==> src/rtl/reg_read_stage.sv <==
// reg_read_stage: operand-fetch stage in front of a two-port register file.
// It accepts decoded instructions and uses a per-register busy scoreboard to
// hold back read-after-write hazards. It issues synchronous reads on both
// register-file ports and funnels writeback writes through port A. Captured
// operands go to execute over a valid/ready handshake.
//
// Ports:
//   clk, rst        clock, synchronous active-high reset
//   in_*            decode side: valid/ready, source regs + use flags, rd, ctrl
//   out_*           execute side: valid/ready, operands, rd, write flag, ctrl
//   wb_*            writeback request (always accepted)
//   rf_*            register-file ports A (read/write) and B (read only)
module reg_read_stage #(
  parameter int unsigned WORD_SIZE  = 32,
  parameter int unsigned REG_ADDR_W = 5,
  parameter int unsigned NUM_REGS   = 32,
  parameter int unsigned CTRL_W     = 16
) (
  input  logic                  clk,
  input  logic                  rst,
  // decode side
  input  logic                  in_valid,
  output logic                  in_ready,
  input  logic [REG_ADDR_W-1:0] in_rs_a,
  input  logic [REG_ADDR_W-1:0] in_rs_b,
  input  logic                  in_use_a,
  input  logic                  in_use_b,
  input  logic [REG_ADDR_W-1:0] in_rd,
  input  logic                  in_wr_rd,
  input  logic [CTRL_W-1:0]     in_ctrl,
  // execute side
  output logic                  out_valid,
  input  logic                  out_ready,
  output logic [WORD_SIZE-1:0]  out_op_a,
  output logic [WORD_SIZE-1:0]  out_op_b,
  output logic [REG_ADDR_W-1:0] out_rd,
  output logic                  out_wr_rd,
  output logic [CTRL_W-1:0]     out_ctrl,
  // writeback
  input  logic                  wb_valid,
  input  logic [REG_ADDR_W-1:0] wb_addr,
  input  logic [WORD_SIZE-1:0]  wb_data,
  // register file
  output logic                  rf_wen_a,
  output logic                  rf_rd_a,
  output logic [REG_ADDR_W-1:0] rf_addr_a,
  output logic [WORD_SIZE-1:0]  rf_din_a,
  input  logic [WORD_SIZE-1:0]  rf_dout_a,
  output logic                  rf_wen_b,
  output logic                  rf_rd_b,
  output logic [REG_ADDR_W-1:0] rf_addr_b,
  output logic [WORD_SIZE-1:0]  rf_din_b,
  input  logic [WORD_SIZE-1:0]  rf_dout_b
);

  typedef enum logic [1:0] {
    S_IDLE = 2'd0,
    S_READ = 2'd1,
    S_FULL = 2'd2
  } state_e;

  state_e                state_q, state_d;
  logic [NUM_REGS-1:0]   busy_q, busy_d;
  logic                  use_a_q, use_a_d;
  logic                  use_b_q, use_b_d;
  logic [REG_ADDR_W-1:0] pend_rd_q, pend_rd_d;
  logic                  pend_wr_q, pend_wr_d;
  logic [CTRL_W-1:0]     pend_ctrl_q, pend_ctrl_d;
  logic                  out_valid_q, out_valid_d;
  logic [WORD_SIZE-1:0]  out_op_a_q, out_op_a_d;
  logic [WORD_SIZE-1:0]  out_op_b_q, out_op_b_d;
  logic [REG_ADDR_W-1:0] out_rd_q, out_rd_d;
  logic                  out_wr_rd_q, out_wr_rd_d;
  logic [CTRL_W-1:0]     out_ctrl_q, out_ctrl_d;

  logic hazard_c;
  logic slot_free_c;
  logic accept_c;
  logic wb_en_c;

  // Handshake: a writeback owns port A, so it blocks any accept that cycle.
  always_comb begin
    hazard_c    = (in_use_a & busy_q[in_rs_a]) | (in_use_b & busy_q[in_rs_b]);
    slot_free_c = (state_q == S_IDLE) | ((state_q == S_FULL) & out_ready);
    in_ready    = ~rst & ~wb_valid & ~hazard_c & slot_free_c;
    accept_c    = in_valid & in_ready;
    wb_en_c     = wb_valid & ~rst;
  end

  // Register-file port drive; address/data are zeroed when a port is unused.
  always_comb begin
    rf_wen_a  = wb_en_c;
    rf_rd_a   = accept_c & in_use_a;
    rf_addr_a = '0;
    rf_din_a  = '0;
    rf_wen_b  = 1'b0;
    rf_rd_b   = accept_c & in_use_b;
    rf_addr_b = '0;
    rf_din_b  = '0;
    if (wb_en_c) begin
      rf_addr_a = wb_addr;
      rf_din_a  = wb_data;
    end else if (rf_rd_a) begin
      rf_addr_a = in_rs_a;
    end
    if (rf_rd_b) begin
      rf_addr_b = in_rs_b;
    end
  end

  // Next-state, scoreboard and output-register logic.
  always_comb begin
    state_d     = state_q;
    busy_d      = busy_q;
    use_a_d     = use_a_q;
    use_b_d     = use_b_q;
    pend_rd_d   = pend_rd_q;
    pend_wr_d   = pend_wr_q;
    pend_ctrl_d = pend_ctrl_q;
    out_valid_d = out_valid_q;
    out_op_a_d  = out_op_a_q;
    out_op_b_d  = out_op_b_q;
    out_rd_d    = out_rd_q;
    out_wr_rd_d = out_wr_rd_q;
    out_ctrl_d  = out_ctrl_q;

    // busy is set after the hazard check, so rd==rs still reads the old value
    if (accept_c) begin
      use_a_d     = in_use_a;
      use_b_d     = in_use_b;
      pend_rd_d   = in_rd;
      pend_wr_d   = in_wr_rd;
      pend_ctrl_d = in_ctrl;
      if (in_wr_rd) begin
        busy_d[in_rd] = 1'b1;
      end
    end
    if (wb_en_c) begin
      busy_d[wb_addr] = 1'b0;
    end

    case (state_q)
      S_IDLE: begin
        if (accept_c) begin
          state_d = S_READ;
        end
      end
      // rf_dout_* were registered at the issue edge; unused sources read as 0
      S_READ: begin
        state_d     = S_FULL;
        out_valid_d = 1'b1;
        out_op_a_d  = use_a_q ? rf_dout_a : '0;
        out_op_b_d  = use_b_q ? rf_dout_b : '0;
        out_rd_d    = pend_rd_q;
        out_wr_rd_d = pend_wr_q;
        out_ctrl_d  = pend_ctrl_q;
      end
      S_FULL: begin
        if (out_ready) begin
          out_valid_d = 1'b0;
          state_d     = accept_c ? S_READ : S_IDLE;
        end
      end
      default: begin
        state_d     = S_IDLE;
        out_valid_d = 1'b0;
      end
    endcase
  end

  // State registers with synchronous reset.
  always_ff @(posedge clk) begin
    if (rst) begin
      state_q     <= S_IDLE;
      busy_q      <= '0;
      use_a_q     <= 1'b0;
      use_b_q     <= 1'b0;
      pend_rd_q   <= '0;
      pend_wr_q   <= 1'b0;
      pend_ctrl_q <= '0;
      out_valid_q <= 1'b0;
      out_op_a_q  <= '0;
      out_op_b_q  <= '0;
      out_rd_q    <= '0;
      out_wr_rd_q <= 1'b0;
      out_ctrl_q  <= '0;
    end else begin
      state_q     <= state_d;
      busy_q      <= busy_d;
      use_a_q     <= use_a_d;
      use_b_q     <= use_b_d;
      pend_rd_q   <= pend_rd_d;
      pend_wr_q   <= pend_wr_d;
      pend_ctrl_q <= pend_ctrl_d;
      out_valid_q <= out_valid_d;
      out_op_a_q  <= out_op_a_d;
      out_op_b_q  <= out_op_b_d;
      out_rd_q    <= out_rd_d;
      out_wr_rd_q <= out_wr_rd_d;
      out_ctrl_q  <= out_ctrl_d;
    end
  end

  assign out_valid = out_valid_q;
  assign out_op_a  = out_op_a_q;
  assign out_op_b  = out_op_b_q;
  assign out_rd    = out_rd_q;
  assign out_wr_rd = out_wr_rd_q;
  assign out_ctrl  = out_ctrl_q;

endmodule

==> config.mk <==
export PLATFORM = ihp-sg13g2
export DESIGN_NAME = reg_read_stage
export DESIGN_NICKNAME = d
export VERILOG_FILES = /design/src/rtl/reg_read_stage.sv
export SDC_FILE = /design/constraint.sdc
export NUM_CORES = 1
export LEC_CHECK = 0
export BUFFER_PORTS_ARGS = -buffer_cell sg13g2_buf_4
export CELL_PAD_IN_SITES_DETAIL_PLACEMENT = 1
export CELL_PAD_IN_SITES_GLOBAL_PLACEMENT = 2
export CORE_MARGIN = 22
export CORE_UTILIZATION = 32
export CTS_CLUSTER_SIZE = 4
export DETAILED_ROUTE_END_ITERATION = 7
export PLACE_DENSITY = 0.87
export SYNTH_ARGS = -nofsm -noshare
export SYNTH_HDL_FRONTEND = slang
export SYNTH_SLANG_ARGS = --single-unit
==> constraint.sdc <==
create_clock -name clk -period 3.32 [get_ports clk]
set_clock_uncertainty 0.2 [all_clocks]
set_input_delay 0.83 -clock clk [delete_from_list [all_inputs] [get_ports clk]]
set_output_delay 0.83 -clock clk [all_outputs]
set_load 0.02 [all_outputs]
Word-level counts from Yosys, hierarchy flattened --
Index checks and enable logic that the tools add are counted.
Operators by class: order comparisons 6, equality and inequality tests 4, muxes and demuxes 23, bitwise operators 19, reductions and logical operators 5
Operators by type and width (number):
- $mux 32 | 6
- $and 32x32->32 | 1
- $not 32->32 | 1
- $or 32x32->32 | 1
- $lt 5x6->1 const B | 4
- $mux 5 | 3
- $and 1x1->1 | 10
- $bmux 1 s5 | 2
- $demux 1 s5 | 2
- $ge 5x1->1 const B | 2
- $mux 1 | 6
- $pmux 2 s3 | 1
- $mux 2 | 2
- $ne 2x2->1 const B | 2
- $not 1->1 | 4
- $reduce_and 2->1 | 2
- $pmux 1 s3 | 1
- $eq 2x1->1 const B | 1
- $eq 2x2->1 const B | 1
- $logic_and 1x1->1 | 2
- $logic_not 2->1 | 1
- $or 1x1->1 | 2
Word-level totals: bits in registers 145, bits of input ports 140, output and inout port bits 166

Longest topological paths before layout --
Gate-level depths: netlist of run 1.
depth after elaboration 11, gate-level depth with buffers 11, gate-level depth less buffers 8

Least setup slack after synthesis of run 1 --
No wires, ideal clock.
path type input to output, start point input port in_rs_b[2], end point output port rf_addr_a[0], arrival 2.050 ns, path slack 0.240 ns, stages 10, buffers on the path 3, path through buf_4 > mux4_1 > nor2b_1 > a21oi_1 > a22oi_1 > a221oi_1 > buf_4 > buf_8 > nand2_2 > o21ai_1
On the way: longest elaborated chain between the ends 11
RTL lines:
- from (decl) | RTL line 25 | input logic [REG_ADDR_W-1:0] in_rs_b,
- $bmux 1 s5 | RTL line 83 | hazard_c = (in_use_a & busy_q[in_rs_a]) | (in_use_b & busy_q[in_rs_b]);
- $mux 1 (implied by the code) | RTL line 83
- $and 1x1->1 | RTL line 83
- $or 1x1->1 | RTL line 83
- $not 1->1 | RTL line 85 | in_ready = ~rst & ~wb_valid & ~hazard_c & slot_free_c;
- $and 1x1->1 (2 in series) | RTL line 85
- $and 1x1->1 | RTL line 86 | accept_c = in_valid & in_ready;
- $and 1x1->1 | RTL line 93 | rf_rd_a = accept_c & in_use_a;
- $mux 5 | RTL line 103 | end else if (rf_rd_a) begin
- $mux 5 | RTL line 100 | if (wb_en_c) begin
- to (decl) | RTL line 46 | output logic [REG_ADDR_W-1:0] rf_addr_a,
Every way passes these cells. The select of a mux whose other input is x is not followed.

Worst setup path in the final report of run 1 --
start point input port in_rs_a[2], end point output port rf_addr_a[1]
On the way: longest elaborated chain between the ends 11
RTL lines:
- from (decl) | RTL line 24 | input logic [REG_ADDR_W-1:0] in_rs_a,
- $bmux 1 s5 | RTL line 83
- $mux 1 (implied by the code) | RTL line 83
- $and 1x1->1 | RTL line 83
- $or 1x1->1 | RTL line 83
- $not 1->1 | RTL line 85
- $and 1x1->1 (2 in series) | RTL line 85
- $and 1x1->1 | RTL line 86
- $and 1x1->1 | RTL line 93
- $mux 5 | RTL line 103
- $mux 5 | RTL line 100
Every way passes these cells. The select of a mux whose other input is x is not followed.

==> impl_results.md, run 1 <==
- Post-synthesis simple-gate area fraction: 23.2%
- Vias: 7050
- Initial core utilization: 32.3%
- Area fraction of the dominant cell type after synthesis: 52.3%
- Combinational family with the most area after synthesis: simple AND/OR/NAND/NOR gates
- Synth Register Bits: 145
- Syn. warnings: 1
- RSZ-0062 raised after global routing: false
- Hold Buf Count CTS: 0
- Drt drc: 0
- Max-Cap Viols: 0
- WP data required: 2.29 ns
- List of most frequent post-synthesis cells: nand2_1, dfrbpq_1, a21oi_1
- Fmax: 312 MHz
- Compound-gate portion of the synthesized area: 12.9%
- Mux cell area share after synthesis: 4.20%
- Final cell count without fillers: 1331
- Ys flop type: dfrbpq_1
- CTS Buf Count: 49
- CTS tree: done
- Tap cells: 0
- Wire length on Metal3: 18400 um
- WL/cell: 30.8 um
- Crit path max-delay family: buffers and inverters
- Crit path kind: in2out
- Part of the power in the clock network: 43.0%
- CTS max path bufs: 3
- Synth area leaders: dfrbpq_1, nand2_1, a21oi_1, buf_1, nand3_1
- Psw: 0.000861 W
- I/O Pins: 306
- Post-Synthesis Cells: 829
- DRT Metal2 WL: 22500 um
- Placed instance count: 1264
- Pwr/cell area: 241 nW/um^2
- Detail Placement HPWL: 33600 um
- Least-Margin Pin Slew: 0.602 ns
- Max-Slew Margin vs Limit: 76.0%
- Largest net degree at the start of global routing: 17
- CP arrival: 2.18 ns
- Core area: 42000 sq um
- Fin crit share: 96.6%
- Ratio of cells with drive above 1 in the final layout: 24.7%
- Routed Wire Length: 41000 um
- Maximum vdd drop: 5.06 mV
- Internal Power: 0.00401 W
- Ant diodes: 0
- Clock Tree Root: buf_8
- Filler Cell Count: 2905
- H-tree lvl count: 5
- Gr ovfl total: 0
- Cell taking the most area after synthesis: dfrbpq_1
- Initial antenna violation count: 0
- Core Util, Final: 48.0%
- Num Clock Sinks: 145
- CP Capture Type: primary output
- Switching Share: 17.7%
- Crit start category: input port
- Final Power: 0.00487 W
- Final Setup Violations: 0
- Post-route ant nets: 0
- Synthesized area per cell: 16.4 sq um
- Slowest cell on crit path: mux4_1
- First DRT Iteration DRCs: 278
- IO Port Bufs: 272
- Buf/Inv on CP: 4
- Comb power frac: 7.5%
- Synth-to-Final Area Change: 48.6%
- Most common cell in the netlist: nand2_1
- Metal4 routed WL: 169 um
- Distinct cells, synth: 29
- GRT Overall Usage: 8.62%
- Min-Delay Path Class: reg2reg
- Final Hold Violating Endpoints: 0
- Die height: 250 um
- Pre-Repair DR Iteration Count: 4
- Seq pwr share: 49.4%
- XOR/XNOR Fraction of Synth Area: 0%
- Post-route minimum period: 3.21 ns
- Register clock-pin slew on the reported worst setup and hold paths: 0.03 ns
- Vias in the first global route: 7791
- CP Cell Sequence: buf_4 -> buf_4 -> mux4_1 -> o21ai_1 -> a221oi_1 -> a221oi_1 -> buf_2 -> nand2_2 -> o21ai_1 -> buf_4
- Skew-Pair Late Insertion Delay: 0.36 ns
- Die area: 62500 sq um
- Pleak: 1380 nW
- Worst-path fanout max: 8
- Gpl congestion: 0.565
- Die Wd: 250 um
- Fin. max-slew vios: 0
- Crit path largest cell delay: 0.24 ns
- Num rows: 54
- Netlist Area Pre-Place: 13600 sq um
- Final nets: 1458
- Sequential-to-total area share from yosys stat: 52.3%
- Vias per Instance: 5.30
- Failing checks: max-fanout violations
- CP dominant cell by count: buf_4
- Max-fanout violation count: 1
- First-pass GRT wire length: 60600 um
- Outcome: finished, violations left
==> repair_timing <==
item | in CTS | in global routing
pin swaps | 2 | 1
cloned | 0 | 0
setup buffers | 2 | 1
gates resized for setup | 1 | 3
setup endpoints to repair | 11 | 12
==> final cells by class <==
type                       count  area [sq um]  share of cell area (%)
sequential                   145          7100                    35.2
multi-input combinational    566          5480                    27.2
timing repair buffer         363          4620                    22.9
clock buffer                  49          1500                    7.46
tie                          178          1290                    6.40
inverter                      15          88.9                   0.441
clock inverter                15          81.6                   0.405
==> cells in the final DEF (no fill, tap or decap), types with 14 or more instances in the layout <==
cell type / netlist / final
a21oi_1: 127 / 127
a221oi_1: 34 / 34
and2_1: 42 / 42
buf_1: 84 / 87
buf_16: 1 / 16
buf_4: 10 / 273
buf_8: 3 / 33
dfrbpq_1: 145 / 145
inv_1: 14 / 28
mux4_1: 14 / 14
nand2_1: 173 / 172
nand2b_1: 27 / 27
nand3_1: 65 / 65
nor2b_1: 32 / 32
tiehi: 1 / 145
tielo: 1 / 33
==> through the flow <==
| step | hold slack [ns] | setup TNS [ns] | cell area [sq um] | worst slack (ns) |
|---|---|---|---|---|
| after detailed placement | 0.0841 | -0.537 | 18600 | -0.0962 |
| after CTS | 0.0873 | 0 | 20200 | 0.0261 |
| after floorplan | 0.0736 | 0 | 14900 | 0.240 |
| final | 0.0903 | 0 | 20200 | 0.113 |
| after global routing | 0.102 | 0 | 20200 | 0.0132 |
| after global placement | 0.0807 | -0.0447 | 18600 | -0.0157 |
==> power groups by stage <==
stage	Combinational (W)	Sequential, W	Clock, W
after global placement	0.000358	0.00243	0
after floorplan	0.000186	0.00243	0
after global routing	0.000401	0.00241	0.00222
after CTS	0.000364	0.00241	0.00213
final	0.000367	0.00241	0.00210
after detailed placement	0.000361	0.00243	0
==> sequential cells by signal (all words and copies together) (netlist names) <==
signal / count
use_b_q: 1
pend_ctrl_q: 16
pend_rd_q: 5
out_ctrl: 16
out_rd: 5
pend_wr_q: 1
state_q: 2
out_wr_rd: 1
out_valid: 1
busy_q: 32
out_op_a: 32
out_op_b: 32
use_a_q: 1
==> worst reg2reg max path, delay by kind of cell, from the launching register on <==
kind,cells,stage delay [ns]
compound gates,2,0.25
simple gates,3,0.27
flops,1,0.21
mux,2,0.33
buf+inv,8,1.07
==> layer usage <==
layer   vias up  GRT usage (%)  part of all wire, %
Metal3       33           13.9                   45
Metal4        0              0                 0.41
Metal5        -              0                    0
Metal1     3760              -                    -
Metal2     3257           21.4                   55
==> cells by family (layout without fill, tap and decap cells) <==
kind of cell / count (synthesis) / after routing
AOI/OAI and AO/OA: 173 / 173
buffers and inverters: 116 / 442
muxes: 16 / 16
DFF: 145 / 145
other: 2 / 178
and+or+nand+nor: 377 / 377
==> path summary, 6_finish.rpt <==
| path | start | slack (ns) | to | cells after the start |
|---|---|---|---|---|
| worst max-delay path | in_rs_a[2] | 0.11 | rf_addr_a[1] | 10 |
| worst min-delay path | pend_rd_q[4] | 0.09 | out_rd[4] | 2 |
| worst max register to register | busy_q[13] | 0.87 | pend_ctrl_q[14] | 15 |
| worst min register to register | pend_rd_q[4] | 0.09 | out_rd[4] | 2 |
No activity file was read; power rests on OpenSTA's default activity.
==> inputs of run 2 (changes only) <==
ABC_AREA = 1   (was default)
CORE_UTILIZATION = 31   (was 32)
GPL_TIMING_DRIVEN = 0   (was default)
PLACE_DENSITY = 0.86   (was 0.87)
==> run 2 against run 1 <==
  * The flow finishes with violations (max-fanout violations, negative setup slack)
  * Count of clock-buffer cells in the layout unchanged
  * Design area up 14%
  * Sequential power is essentially flat
  * Sequential cell count stayed put
  * Largest cell class unchanged
  * Via count up 23%
  * Global-route usage increased by 0.75 points
  * Maximum frequency is 4.1% lower
==> impl_results.md, run 2 <==
- Post-route minimum period: 3.34 ns (+0.137 ns)
- Synth-to-Final Area Change: 56.3%
- Sequential-to-total area share from yosys stat: 48.5% (-3.8 points)
- Maximum vdd drop: 15.3 mV (+200%)
- Skew-Pair Late Insertion Delay: 0.38 ns (+0.02 ns)
- Setup crit start: in_rs_a[2]
- Slowest cell on crit path: nor2b_2
- Fmax: 299 MHz (-4.1%)
- CP arrival: 2.31 ns (+0.13 ns)
- Post-Route Hold Slack: 0.0832 ns (-0.00707 ns)
- Ratio of cells with drive above 1 in the final layout: 24.5% (-0.25 points)
- Gpl congestion: 0.625 (+11%)
- Synth Register Bits: 145 (unchanged)
- First DRT Iteration DRCs: 429 (+54%)
- R2R setup slack: 0.71 ns (-0.16 ns)
- WP data required: 2.29 ns (about the same)
- Crit path largest cell delay: 0.15 ns (-0.09 ns)
- Synth area leaders: dfrbpq_1, a21oi_1, nand2_1, nand3_1, buf_1
- Post-Synthesis Cells: 1032 (+24%)
- Most common cell in the netlist: nand2_1
- Reg2reg path depth: 27 (+12)
- Die Wd: 261 um (+4.5%)
- Register clock-pin slew on the reported worst setup and hold paths: 0.02 ns (about the same)
- Final cell count without fillers: 1643 (+23%)
- H-tree lvl count: 5 (unchanged)
- CTS max path bufs: 3 (unchanged)
- Vias per Instance: 5.29 (-0.14%)
- Crit path max-delay family: simple AND/OR/NAND/NOR gates
- Max-fanout violation count: 1 (unchanged)
- Final Setup Violations: 6 (+6)
- Final setup margin: -0.0238 ns (-0.137 ns)
- Max-Slew Margin vs Limit: 72.0% (-4.0 points)
- First-pass GRT wire length: 71800 um (+19%)
- Placed instance count: 1544 (+22%)
- Worst reg2reg path endpoint: pend_ctrl_q[12]
- Final nets: 1770 (+21%)
- Pre-Repair DR Iteration Count: 4 (unchanged)
- Distinct cells, synth: 23 (-21%)
- Ant diodes: 0 (unchanged)
- Worst-path fanout max: 8 (unchanged)
- Least-Margin Pin Slew: 0.703 ns (+0.101 ns)
- Detail Placement HPWL: 39800 um (+19%)
- Initial antenna violation count: 0 (unchanged)
- Dpl cell area: 20300 sq um (+9.3%)
- Failing checks: max-fanout violations, negative setup slack
- Largest net degree at the start of global routing: 17 (unchanged)
- Cell area after layout: 22900 sq um (+14%)
- Cell taking the most area after synthesis: dfrbpq_1
- Fin. max-slew vios: 0 (unchanged)
- Die area: 68300 sq um (+9.3%)
- Vias in the first global route: 9264 (+19%)
- Hold path startpoint: pend_ctrl_q[10]
- Min-Delay Path Class: reg2reg
- I/O Pins: 306 (unchanged)
- Initial core utilization: 31.3% (-0.97 points)
- Core area: 46700 sq um (+11%)
- CTS Buf Count: 49 (unchanged)
- Tap cells: 0 (unchanged)
- Buf/Inv on CP: 8 (+4)
- Fin crit share: 101% (+4.1 points)
- Area fraction of the dominant cell type after synthesis: 48.5% (-3.8 points)
- CP Capture Type: primary output
- Commonest non-fill, non-tap cells in the layout: buf_4, buf_1, dfrbpq_1, tiehi, nand2_1
- Final Hold Violating Endpoints: 0 (unchanged)
- Syn. warnings: 1 (unchanged)
- Clock Tree Root: buf_8
- Hold Buf Count CTS: 0 (unchanged)
- Filler Cell Count: 3303 (+14%)
- RSZ-0062 raised after global routing: true
- Ys flop type: dfrbpq_1
- Worst path depth: 18 (+8)
- Num Clock Sinks: 145 (unchanged)
- WL/cell: 30.1 um (-2.2%)
- IO Port Bufs: 263 (-3.3%)
- Netlist Area Pre-Place: 14600 sq um (+7.9%)
- Outcome: finished, violations left
- CP dominant cell by count: nand3_1
- CTS tree: done
- Gr ovfl total: 0 (unchanged)
- Synthesized area per cell: 14.2 sq um (-13%)
- Pwr/cell area: 220 nW/um^2 (-9.0%)
- CP Cell Sequence: buf_16 -> inv_8 -> buf_8 -> buf_16 -> a21oi_1 -> o21ai_1 -> nand3_1 -> nand3_1 -> nand3_1 -> nand3_1 -> buf_2 -> buf_1 -> nand3_1 -> buf_8 -> nor2b_2 -> nand2_2 -> nand2_2 -> buf_8
- Routed Wire Length: 49500 um (+21%)
- Setup crit end: rf_addr_a[0]
- Post-route ant nets: 0 (unchanged)
- Commonest non-fill, non-tap cell in the layout: buf_4
- Vias: 8690 (+23%)
- Max-Cap Viols: 0 (unchanged)
- GRT Overall Usage: 9.37% (+0.75 points)
- Crit Reg-Reg Startpoint: busy_q[4]
- Die height: 261 um (+4.5%)
- List of most frequent post-synthesis cells: nand2_1, dfrbpq_1, a21oi_1
- Crit path kind: in2out
- Num rows: 57 (+5.6%)
- Pleak: 1500 nW (+9.2%)
- Crit start category: input port
- Drt drc: 0 (unchanged)
run 2: cells by family after synthesis:
| logic type | share of synthesized area [%] |
|---|---|
| AO/OA/AOI/OAI | 13.4 |
| flip-flops | 48.5 |
| other | 0.0991 |
| buffers and inverters | 11.5 |
| AND/OR/NAND/NOR | 26.5 |
run 2: worst min path at each step:
| stage | endpoint | slack [ns] | depth (start not counted) |
|---|---|---|---|
| after floorplan | out_ctrl[0] | 0.07 | 2 |
| after global placement | out_ctrl[4] | 0.07 | 2 |
| after detailed placement | out_ctrl[0] | 0.08 | 2 |
| after CTS | out_ctrl[4] | 0.06 | 2 |
| after global routing | out_ctrl[15] | 0.10 | 2 |
| final | out_ctrl[10] | 0.08 | 2 |
run 2: worst min-delay path, cell delays in order (launching register included):
cell      delay [ns]
dfrbpq_1        0.17
inv_1           0.03
a21oi_1         0.05
run 2: repair_timing:
item	4_1_cts	5_1_grt
pin swaps	7	29
setup endpoints to repair	13	57
setup buffers	25	20
gates resized for setup	50	65
run 2: per-stage QoR:
stage,setup TNS [ns],power (W),setup slack [ns],utilization [%]
floorplan,0,0.00265,0.332,-
global placement,0,0.00285,0.0224,42.2
detailed placement,-5.86,0.00287,-0.585,43.4
CTS,0,0.00501,0.000956,47.7
global route,-0.977,0.00518,-0.119,49.0
finish,-0.107,0.00503,-0.0238,49.0
run 2: power by group:
part	switching (W)	internal, W
Clock	0.000664	0.00144
Sequential	0.00000998	0.00240
Combinational	0.000265	0.000243
run 2: cell type report:
cell class                 count  area, sq um  area share [%]
buffer                       118         1210            5.27
clock buffer                  49         1500            6.57
clock inverter                15         81.6           0.356
inverter                      98          604            2.64
multi-input combinational    666         5960            26.0
sequential                   145         7100            31.0
tie                          178         1290            5.64
timing repair buffer         374         5150            22.5
run 2: per-layer routing:
layer	wire length, um	track usage, %	vias up
Metal1	-	-	4537
Metal2	24900	21.6	4025
Metal3	23700	16.2	126
Metal4	908	0.241	2
Metal5	56	0	-
==> inputs of run 3 (changes only) <==
MAX_ROUTING_LAYER = Metal4   (was default)
==> run 3 against run 2 <==
  * The run still ends with max-fanout violations, negative setup slack unresolved
  * Register-to-register slack about the same
  * Core utilization down 0.062 points
  * Sequential cell count is the same
  * Total power hardly changed
  * Combinational power barely moved
  * First-iteration DRC count fell by 17%
  * Cell count fell by 0.24%
  * Clock power about the same
  * Largest cell class unchanged
==> impl_results.md, run 3 (synthesis results as in run 2) <==
- GR peak layer: Metal2
- I/O Pins: 306 (unchanged)
- Hold Buf Count CTS: 0 (unchanged)
- Tap cells: 0 (unchanged)
- Outcome: finished, violations left
- WP data required: 2.29 ns (about the same)
- Crit start category: input port
- Buf/Inv on CP: 7 (-1)
- Placed instance count: 1544 (unchanged)
- H-tree lvl count: 5 (unchanged)
- Fmax: 298 MHz (-0.43%)
- Worst-path fanout max: 6 (-2)
- Filler Cell Count: 3305 (+0.061%)
- Vias: 8727 (+0.43%)
- Max-Slew Margin vs Limit: 69.7% (-2.3 points)
- IO Port Bufs: 263 (unchanged)
- Drt drc: 0 (unchanged)
- Core Util, Final: 48.9% (-0.062 points)
- Final cell count without fillers: 1639 (-0.24%)
- Fin. max-slew vios: 0 (unchanged)
- Die Wd: 261 um (unchanged)
- Max-fanout violation count: 1 (unchanged)
- Failing checks: max-fanout violations, negative setup slack
- Commonest non-fill, non-tap cells in the layout: buf_4, buf_1, dfrbpq_1, tiehi, nand2_1
- Least-Margin Pin Slew: 0.761 ns (+0.0581 ns)
- Ratio of cells with drive above 1 in the final layout: 24.4% (-0.062 points)
- Crit path largest cell delay: 0.15 ns (about the same)
- Gr ovfl total: 0 (unchanged)
- CTS max path bufs: 3 (unchanged)
- CP dominant cell by count: nand3_1
- Min-Delay Path Class: reg2reg
- Pre-Repair DR Iteration Count: 4 (unchanged)
- Maximum vdd drop: 4.92 mV (-68%)
- Post-Route Setup TNS: -0.194 ns (-0.0869 ns)
- Vias per Instance: 5.32 (+0.67%)
- Pwr/cell area: 220 nW/um^2 (+0.10%)
- Final setup margin: -0.0384 ns (-0.0146 ns)
- Commonest non-fill, non-tap cell in the layout: buf_4
- Routing usage on Metal3: 16.1% (-0.045 points)
- Final nets: 1766 (-0.23%)
- Post-Route Hold Slack: 0.0828 ns (-0.000404 ns)
- Initial antenna violation count: 0 (unchanged)
- Detail Placement HPWL: 39800 um (unchanged)
- CP arrival: 2.33 ns (+0.02 ns)
- Die height: 261 um (unchanged)
- Vias in the first global route: 9341 (+0.83%)
- Ant diodes: 0 (unchanged)
- Num rows: 57 (unchanged)
- RSZ-0062 raised after global routing: true
- Gpl congestion: 0.787 (+26%)
- Num Clock Sinks: 145 (unchanged)
- CTS Buf Count: 49 (unchanged)
- Crit path kind: in2out
- Post-route ant nets: 0 (unchanged)
- Post-route minimum period: 3.36 ns (+0.0146 ns)
- Synth-to-Final Area Change: 56.1%
- Crit path max-delay family: simple AND/OR/NAND/NOR gates
- WL/cell: 30.2 um (+0.20%)
- Final Setup Violations: 6 (unchanged)
- Pleak: 1510 nW (about the same)
- GR Layer Usage Metal2: 21.6% (+0.057 points)
- Fin crit share: 101% (+0.44 points)
- Routed Wire Length: 49500 um (about the same)
- Max-Cap Viols: 0 (unchanged)
- Core area: 46700 sq um (unchanged)
- Slowest cell on crit path: nor2b_2
- First DRT Iteration DRCs: 357 (-17%)
- CP Capture Type: primary output
- Die area: 68300 sq um (unchanged)
- Clock Tree Root: buf_8
- First-pass GRT wire length: 71900 um (+0.11%)
- Register clock-pin slew on the reported worst setup and hold paths: 0.02 ns (about the same)
- GRT Overall Usage: 13.0% (+3.6 points)
- Final Power: 0.00503 W (about the same)
- Largest net degree at the start of global routing: 17 (unchanged)
- Initial core utilization: 31.3% (unchanged)
- CTS tree: done
- Final Hold Violating Endpoints: 0 (unchanged)
- Skew-Pair Late Insertion Delay: 0.38 ns (about the same)
- CP Cell Sequence: buf_16 -> buf_16 -> buf_2 -> o21ai_1 -> nand3_1 -> nand3_1 -> nand3_1 -> nand3_1 -> buf_2 -> buf_1 -> nand3_1 -> buf_8 -> nor2b_2 -> nand2_2 -> nand2_2 -> buf_8
- Grt Metal4 use: 0.241% (unchanged)
==> run 3: what timing repair did <==
action | CTS | global route
setup buffers | 25 | 16
pin swaps | 7 | 29
endpoints found under the setup margin | 13 | 57
resized for setup | 50 | 63
==> run 3: routing by layer <==
layer / wire (um) / share of wire [%]
Metal5: 0 / 0
Metal3: 23600 / 48
Metal4: 1060 / 2.1
Metal2: 24800 / 50
==> run 3: where the power goes <==
group	internal, W	switching, W
combinational	0.000243	0.000264
sequential	0.00240	0.0000100
clock	0.00144	0.000664
==> run 3: worst paths after layout <==
check / from / cells after the start / end / slack [ns]
setup / recovery: in_rs_a[2] / 16 / rf_addr_a[0] / -0.04
hold / removal: pend_ctrl_q[10] / 2 / out_ctrl[10] / 0.08
setup reg to reg: busy_q[4] / 27 / pend_ctrl_q[12] / 0.70
hold reg to reg: pend_ctrl_q[10] / 2 / out_ctrl[10] / 0.08
==> run 3: per-stage QoR <==
stage / setup WS [ns] / instance area, sq um
3_3_place_gp: 0.0224 / 19700
2_1_floorplan: 0.332 / 15900
4_1_cts: 0.000956 / 22300
5_1_grt: -0.119 / 22900
6_report: -0.0384 / 22900
3_5_place_dp: -0.585 / 20300
==> run 3: tightest hold or removal path, stage by stage, from the launching register on <==
cell	delay, ns
dfrbpq_1	0.17
inv_1	0.03
a21oi_1	0.05
==> run 3: layout make-up <==
class	count	area (sq um)	share of cell area, %
buffer	118	1230	5.37
timing repair buffer	370	5120	22.4
sequential	145	7100	31.1
tie	178	1290	5.65
multi-input combinational	666	5960	26.1
inverter	98	588	2.57
clock buffer	49	1500	6.58
clock inverter	15	81.6	0.357
